===== src/rtl/jtag_tap_sequencer.sv =====
// IEEE 1149.1 TAP controller: TMS-driven state machine with Moore-decoded IR/DR
// capture/shift/update enables, TDO mux control and a saturating shifted-bit counter.
module jtag_tap_sequencer #(
  parameter int CNT_W    = 8,
  parameter int TLR_HOLD = 5
) (
  input  logic             tck,
  input  logic             reset,
  input  logic             tms,
  output logic [3:0]       state,
  output logic             tlr,
  output logic             capture_ir,
  output logic             shift_ir,
  output logic             update_ir,
  output logic             capture_dr,
  output logic             shift_dr,
  output logic             update_dr,
  output logic             select_ir,
  output logic             tdo_en,
  output logic [CNT_W-1:0] shift_count
);

  localparam logic [3:0] TLR      = 4'hF;
  localparam logic [3:0] RTI      = 4'hC;
  localparam logic [3:0] SEL_DR   = 4'h7;
  localparam logic [3:0] CAP_DR   = 4'h6;
  localparam logic [3:0] SH_DR    = 4'h2;
  localparam logic [3:0] EX1_DR   = 4'h1;
  localparam logic [3:0] PAUSE_DR = 4'h3;
  localparam logic [3:0] EX2_DR   = 4'h0;
  localparam logic [3:0] UP_DR    = 4'h5;
  localparam logic [3:0] SEL_IR   = 4'h4;
  localparam logic [3:0] CAP_IR   = 4'hE;
  localparam logic [3:0] SH_IR    = 4'hA;
  localparam logic [3:0] EX1_IR   = 4'h9;
  localparam logic [3:0] PAUSE_IR = 4'hB;
  localparam logic [3:0] EX2_IR   = 4'h8;
  localparam logic [3:0] UP_IR    = 4'hD;

  localparam int HOLD_W = $clog2(TLR_HOLD + 1);

  logic [3:0]        r_state;
  logic [3:0]        w_fsm_next;
  logic [3:0]        w_next_state;
  logic [HOLD_W-1:0] r_hold_cnt;
  logic [HOLD_W-1:0] w_hold_next;
  logic [CNT_W-1:0]  r_shift_cnt;
  logic              w_in_shift;
  logic              w_to_capture;

  always_comb begin
    w_fsm_next = TLR;
    case (r_state)
      TLR:      w_fsm_next = tms ? TLR      : RTI;
      RTI:      w_fsm_next = tms ? SEL_DR   : RTI;
      SEL_DR:   w_fsm_next = tms ? SEL_IR   : CAP_DR;
      CAP_DR:   w_fsm_next = tms ? EX1_DR   : SH_DR;
      SH_DR:    w_fsm_next = tms ? EX1_DR   : SH_DR;
      EX1_DR:   w_fsm_next = tms ? UP_DR    : PAUSE_DR;
      PAUSE_DR: w_fsm_next = tms ? EX2_DR   : PAUSE_DR;
      EX2_DR:   w_fsm_next = tms ? UP_DR    : SH_DR;
      UP_DR:    w_fsm_next = tms ? SEL_DR   : RTI;
      SEL_IR:   w_fsm_next = tms ? TLR      : CAP_IR;
      CAP_IR:   w_fsm_next = tms ? EX1_IR   : SH_IR;
      SH_IR:    w_fsm_next = tms ? EX1_IR   : SH_IR;
      EX1_IR:   w_fsm_next = tms ? UP_IR    : PAUSE_IR;
      PAUSE_IR: w_fsm_next = tms ? EX2_IR   : PAUSE_IR;
      EX2_IR:   w_fsm_next = tms ? UP_IR    : SH_IR;
      UP_IR:    w_fsm_next = tms ? SEL_DR   : RTI;
      default:  w_fsm_next = TLR;
    endcase
  end

  // Counts the current sample too, so the guard fires on the TLR_HOLD-th high edge.
  always_comb begin
    if (!tms)
      w_hold_next = '0;
    else if (r_hold_cnt == HOLD_W'(TLR_HOLD))
      w_hold_next = r_hold_cnt;
    else
      w_hold_next = r_hold_cnt + HOLD_W'(1);
  end

  assign w_next_state = (w_hold_next == HOLD_W'(TLR_HOLD)) ? TLR : w_fsm_next;
  assign w_in_shift   = (r_state == SH_DR) || (r_state == SH_IR);
  assign w_to_capture = (w_next_state == CAP_DR) || (w_next_state == CAP_IR);

  always_ff @(posedge tck) begin
    if (reset) begin
      r_state     <= TLR;
      r_hold_cnt  <= '0;
      r_shift_cnt <= '0;
    end else begin
      r_state    <= w_next_state;
      r_hold_cnt <= w_hold_next;
      if (w_to_capture)
        r_shift_cnt <= '0;
      else if (w_in_shift && (r_shift_cnt != '1))
        r_shift_cnt <= r_shift_cnt + CNT_W'(1);
    end
  end

  assign state       = r_state;
  assign tlr         = (r_state == TLR);
  assign capture_ir  = (r_state == CAP_IR);
  assign shift_ir    = (r_state == SH_IR);
  assign update_ir   = (r_state == UP_IR);
  assign capture_dr  = (r_state == CAP_DR);
  assign shift_dr    = (r_state == SH_DR);
  assign update_dr   = (r_state == UP_DR);
  assign select_ir   = (r_state == SEL_IR) || (r_state == CAP_IR) || (r_state == SH_IR) ||
                       (r_state == EX1_IR) || (r_state == PAUSE_IR) || (r_state == EX2_IR) ||
                       (r_state == UP_IR);
  assign tdo_en      = w_in_shift;
  assign shift_count = r_shift_cnt;

endmodule


===== config.mk =====
export PLATFORM = asap7
export DESIGN_NAME = jtag_tap_sequencer
export DESIGN_NICKNAME = d
export VERILOG_FILES = /design/src/rtl/jtag_tap_sequencer.sv
export SDC_FILE = /design/constraint.sdc
export NUM_CORES = 1
export LEC_CHECK = 0
export ABC_AREA = 1
export BUFFER_PORTS_ARGS = -buffer_cell BUFx2_ASAP7_75t_R
export CAP_MARGIN = 20
export CORE_ASPECT_RATIO = 2
export CORE_UTILIZATION = 36
export CORNER = WC
export DETAILED_ROUTE_END_ITERATION = 10
export SETUP_SLACK_MARGIN = 50.0
export SLEW_MARGIN = 30
export SYNTH_ARGS = -nofsm -noshare
export SYNTH_HDL_FRONTEND = slang
export SYNTH_SLANG_ARGS = --single-unit

===== constraint.sdc =====
# times in ps, capacitances in fF
create_clock -name tck -period 480 [get_ports tck]
set_input_delay 72 -clock tck [delete_from_list [all_inputs] [get_ports tck]]
set_output_delay 72 -clock tck [all_outputs]
set_load 2 [all_outputs]

==> results of run 1 <==
sequential cells by signal (all words and copies together), names as in the netlist:
register     cells
r_hold_cnt       3
shift_count      8
state            4
cell type report:
class / instances / area (um^2) / share of cell area, %
inverter: 21 / 1.01 / 5.10
sequential: 15 / 4.40 / 22.3
clock buffer: 4 / 0.423 / 2.14
timing repair buffer: 39 / 2.93 / 14.8
tap: 66 / 1.92 / 9.75
multi-input combinational: 88 / 9.05 / 45.9
Yosys cell counts:
library cell	number
AND2x2	4
AND3x1	4
AND4x1	1
AND5x1	1
AO21x1	5
AOI21x1	9
BUFx12f	1
BUFx2	1
BUFx4f	3
DFFHQNx1	15
INVx1	15
INVx2	6
NAND2x1	15
NAND2x2	2
NAND3x1	2
NOR2x1	24
NOR2x2	3
NOR3x1	1
OA211x2	1
OA21x2	3
OAI21x1	6
OR2x2	1
OR3x1	2
XNOR2x2	1
XOR2x2	3
layer usage:
metal / global-route usage (%) / up-vias / wire [um] / part of all wire (%)
M2: 9.29 / 591 / 93 / 35
M6: 0 / 0 / 0 / 0
M4: 1.34 / 15 / 13 / 4.8
M7: 0 / - / 0 / 0
M5: 2.77 / 0 / 14 / 5.2
M1: - / 475 / - / -
M3: 10.6 / 41 / 147 / 55
power by group through the flow:
stage | clock, uW | sequential [uW] | combinational, uW
after floorplan | 0 | 33.8 | 25.0
after global placement | 0 | 35.7 | 26.5
after detailed placement | 0 | 35.7 | 26.6
after CTS | 21.8 | 33.4 | 31.0
after global routing | 22.6 | 33.5 | 32.9
final | 21.6 | 33.4 | 31.1
repair_timing:
item | 4_1_cts | 5_1_grt
setup buffers | 11 | 3
setup endpoints to repair | 4 | 2
gates resized for setup | 3 | 0
pin swaps | 3 | 2
critical path: cells and delay by family (launching register included):
kind | cells | cell delay (ps)
simple gates | 1 | 44
buf+inv | 2 | 83
compound gates | 1 | 38
flops | 1 | 122
worst min-delay path by stage:
stage,cells after the start,slack [ps],end
after global placement,3,104,shift_count[6]
after CTS,2,41,state[0]
final,2,43,state[0]
after global routing,2,39,state[0]
after detailed placement,3,105,shift_count[6]
after floorplan,1,89,state[0]
kinds of logic (layout without fill, tap and decap cells):
logic type | Yosys count | count (layout)
AND/OR/NAND/NOR | 60 | 60
buffers and inverters | 26 | 64
AO/OA/AOI/OAI | 24 | 24
flip-flops | 15 | 15
XOR/XNOR | 4 | 4
per-stage QoR:
stage | hold WS (ps) | worst slack, ps | total power (uW) | utilization [%] | cell area (um^2)
CTS | 41.3 | 48.7 | 86.2 | 48.3 | 19.5
detailed placement | 105 | 61.0 | 62.3 | 45.0 | 18.2
global route | 38.7 | 37.7 | 89.0 | 48.8 | 19.7
finish | 42.7 | 56.7 | 86.1 | 48.8 | 19.7
global placement | 104 | 63.8 | 62.2 | 45.0 | 18.2
floorplan | 89.0 | 106 | 58.8 | - | 15.1
==> impl_metrics.json, run 1 <==
{
  "status": "complete, no violations",
  "finalCriticalPeriod_ps": 423,
  "slowest_delay_ps": 122,
  "drc": 0,
  "start_util_pct": 37.4,
  "synthAdderAreaFrac_pct": 0,
  "drtPass1Iterations": 2,
  "gp_congestion": 0.485,
  "dieHeight_um": 11.2,
  "area.growth.synth_to_final_pct": 30.6,
  "dp_cells": 215,
  "synth_area_leaders": "DFFHQNx1 29%, NOR2x1 14%, NAND2x1 8.7%",
  "synth_area_leader_cell": "DFFHQNx1",
  "vias": 1122,
  "ios": 24,
  "layout_commonest_cell": "BUFx2",
  "crit_type": "flop to output port",
  "dieArea_um2": 73.5,
  "gr-total-overflow": 0,
  "slew_headroom_pct": 73.1,
  "port_buffers": 23,
  "hpwl_um": 218,
  "synthSimpleGateAreaFrac_pct": 38.4,
  "drt_wl_total_um": 269,
  "rsz0062_at_grt": "yes",
  "final_cell_count_no_fill": 233,
  "drive_above_1_share_pct": 41.3,
  "comb_power_share_pct": 36.1,
  "core_um2": 40.4,
  "startpoint": "state[2]",
  "ys_seq_area_share_pct": 28.9,
  "p_leak_uw": 0.239,
  "clockRootBuffer": "BUFx2",
  "clkSlewWorstSetupHoldPaths_ps": 46,
  "rows": 33,
  "hold_class": "input pin to flop",
  "r2r_slack_ps": 70,
  "path_cells": "BUFx2 > OA21x2 > OR3x1 > BUFx3",
  "grt_pass1_vias": 1094,
  "syn_area_um2": 15.1,
  "grt_pass1_wl_um": 473,
  "yosysWarnings": 1,
  "ant_nets": 0,
  "drtIter0Drc": 20,
  "nFillCells": 226,
  "htreeDepth": 1,
  "arrival_ps": 351,
  "cts_buffer_depth": 2,
  "p_sw_share_pct": 34.0,
  "finalCritPeriodShare_pct": 88.2,
  "slowest_stage": "DFFHQNx2",
  "crit_end": "select_ir",
  "cts_tree": "built",
  "crit_fanout": 5,
  "synth_comb_area_leader": "simple AND/OR/NAND/NOR gates",
  "rr_startpoint": "state[2]",
  "finClkSkew_ps": 5.12,
  "cts_sinks": 15,
  "synth_cell_type_count": 25,
  "netlist_instances": 129,
  "numCtsBuffers": 3,
  "avgSynthCellArea_um2": 0.117,
  "cap_violations": 0,
  "syn-num-nets": 132,
  "start_kind": "flop",
  "p_sw_uw": 29.3,
  "finalSetupViolations": 0,
  "clock.fmax_mhz": 2360,
  "min-delay-start": "reset",
  "gr-usage-all-layers_pct": 4.97,
  "wl_per_cell_um": 1.15,
  "synth_compound_area_share_pct": 17.3,
  "p_int_uw": 56.6,
  "ir_drop_v": 0.00147,
  "ys_seq_elements": 15,
  "fin_tns_setup_ps": 0,
  "die_w_um": 6.58,
  "layout_common_cells": "40 x BUFx2, 24 x NOR2x1, 15 x INVx1, 15 x NAND2x1, 13 x DFFHQNx1",
  "hold_viol": 0,
  "end_kind": "output port",
  "clk-insertion-delay-late_ps": 64,
  "r2r-end": "shift_count[2]",
  "worstPathRequired_ps": 408,
  "p_per_area_nw_per_um2": 4360,
  "worst-r2r-cell-count": 9,
  "grt_max_degree": 10,
  "power_frac_seq_pct": 38.7,
  "finalNetCount": 171,
  "clkPwrFrac_pct": 25.1,
  "holdBufCountCts": 0,
  "worst_slew_pin_slew_ps": 86.0,
  "diodes": 0,
  "drt-vias-per-instance": 4.82,
  "synth_top_area_share_pct": 28.9,
  "synthXorXnorAreaFrac_pct": 4.24,
  "finalMaxSlewViolations": 0
}
Power figures use the tool's default switching activity.
==> run 2, diff against run 1 <==
CTS_BUF_LIST = BUFx4_ASAP7_75t_R   (was not set)
==> impl_metrics.json, run 2 (synthesis results as in run 1) <==
{
  "p_per_area_nw_per_um2": 4260,
  "layout_common_cells": "35 x BUFx2, 24 x NOR2x1, 15 x INVx1, 15 x NAND2x1, 13 x DFFHQNx1",
  "cts_buffer_depth": 2,
  "ir_drop_v": 0.00178,
  "worstPathRequired_ps": 408,
  "drc": 0,
  "finClkSkew_ps": 2.99,
  "end_kind": "output port",
  "crit_type": "flop to output port",
  "finalCritPeriodShare_pct": 88.7,
  "worst_slew_pin_slew_ps": 86.0,
  "gp_congestion": 0.485,
  "finalNetCount": 170,
  "clock.fmax_mhz": 2350,
  "drt_wl_total_um": 269,
  "htreeDepth": 1,
  "clkSlewWorstSetupHoldPaths_ps": 30,
  "drtIter0Drc": 14,
  "finalSetupViolations": 0,
  "port_buffers": 23,
  "arrival_ps": 354,
  "gr-total-overflow": 0,
  "drt-vias-per-instance": 4.89,
  "p_leak_uw": 0.239,
  "hold_class": "input pin to flop",
  "cap_violations": 0,
  "clockRootBuffer": "BUFx4",
  "start_kind": "flop",
  "hold_viol": 0,
  "numCtsBuffers": 3,
  "drive_above_1_share_pct": 41.0,
  "core_um2": 40.4,
  "placed_area_um2": 18.2,
  "grt_pass1_vias": 1084,
  "die_w_um": 6.58,
  "diodes": 0,
  "clk-insertion-delay-late_ps": 72,
  "layout_commonest_cell": "BUFx2",
  "cts_tree": "built",
  "dieArea_um2": 73.5,
  "gr-usage-all-layers_pct": 4.95,
  "ios": 24,
  "nFillCells": 221,
  "dieHeight_um": 11.2,
  "finalCriticalPeriod_ps": 426,
  "fin_tns_setup_ps": 0,
  "vias": 1135,
  "area.growth.synth_to_final_pct": 30.2,
  "start_util_pct": 37.4,
  "holdWs_ps": 39.9,
  "rsz0062_at_grt": "yes",
  "hpwl_um": 218,
  "finalMaxSlewViolations": 0,
  "largest_reg_flops": 8,
  "multi_input_area_um2": 9.05,
  "slew_headroom_pct": 73.1,
  "crit_fanout": 5,
  "status": "complete, no violations",
  "grt_pass1_wl_um": 470,
  "regArea_um2": 4.40,
  "drtPass1Iterations": 2,
  "ant_nets": 0,
  "cts_sinks": 15,
  "wl_per_cell_um": 1.16,
  "power_uw": 83.9,
  "stdcell_area_um2": 19.7,
  "rows": 33,
  "grt_max_degree": 10
}
## run 2: final timing paths
kind / start / endpoint / slack (ps) / cells after the start
worst min register to register: shift_count[5] / shift_count[6] / 103 / 3
worst max-delay path: state[2] / select_ir / 54 / 4
worst max register to register: state[2] / shift_count[2] / 77 / 9
worst min-delay path: reset / state[0] / 40 / 2
## run 2: layer usage
layer / global-route usage (%) / up-vias / wire, um
M7: 0 / - / 0
M1: - / 473 / -
M6: 0 / 0 / 0
M5: 2.60 / 0 / 14
M4: 1.51 / 17 / 14
M3: 10.5 / 46 / 148
M2: 9.34 / 599 / 92
## run 2: timing repair
action | 4_1_cts | 5_1_grt
pin swaps | 3 | 2
endpoints found under the hold margin | 0 | 0
resized for setup | 3 | 0
hold buffers | 0 | 0
endpoints found under the setup margin | 4 | 2
setup buffers | 10 | 3
## run 2: power breakdown
group	switching (uW)	total [uW]	internal, uW	leakage (uW)
clock network	9.90	19.1	9.24	0.00566
registers	1.90	33.5	31.6	0.0430
logic	17.5	31.2	13.5	0.191
total	29.3	83.9	54.3	0.239
## run 2: final cells by class
cell class	count	area share [%]
Clock inverter	1	0.296
Timing Repair Buffer	38	14.9
Multi-Input combinational cell	88	46.0
Sequential cell	15	22.4
Clock buffer	3	1.56
Tap cell	66	9.78
Inverter	21	5.11
## run 2: stage by stage
stage,utilization [%],setup slack (ps),cells
floorplan,-,106,129
global placement,45.0,63.8,215
detailed placement,45.0,61.0,215
CTS,48.2,47.4,229
global route,48.7,38.7,232
finish,48.7,54.1,232
## run 2: critical path, cell delays in order, from the launching register on
cell and delay [ps]:
DFFHQNx2 118, BUFx2 52, OA21x2 38, OR3x1 44, BUFx3 31
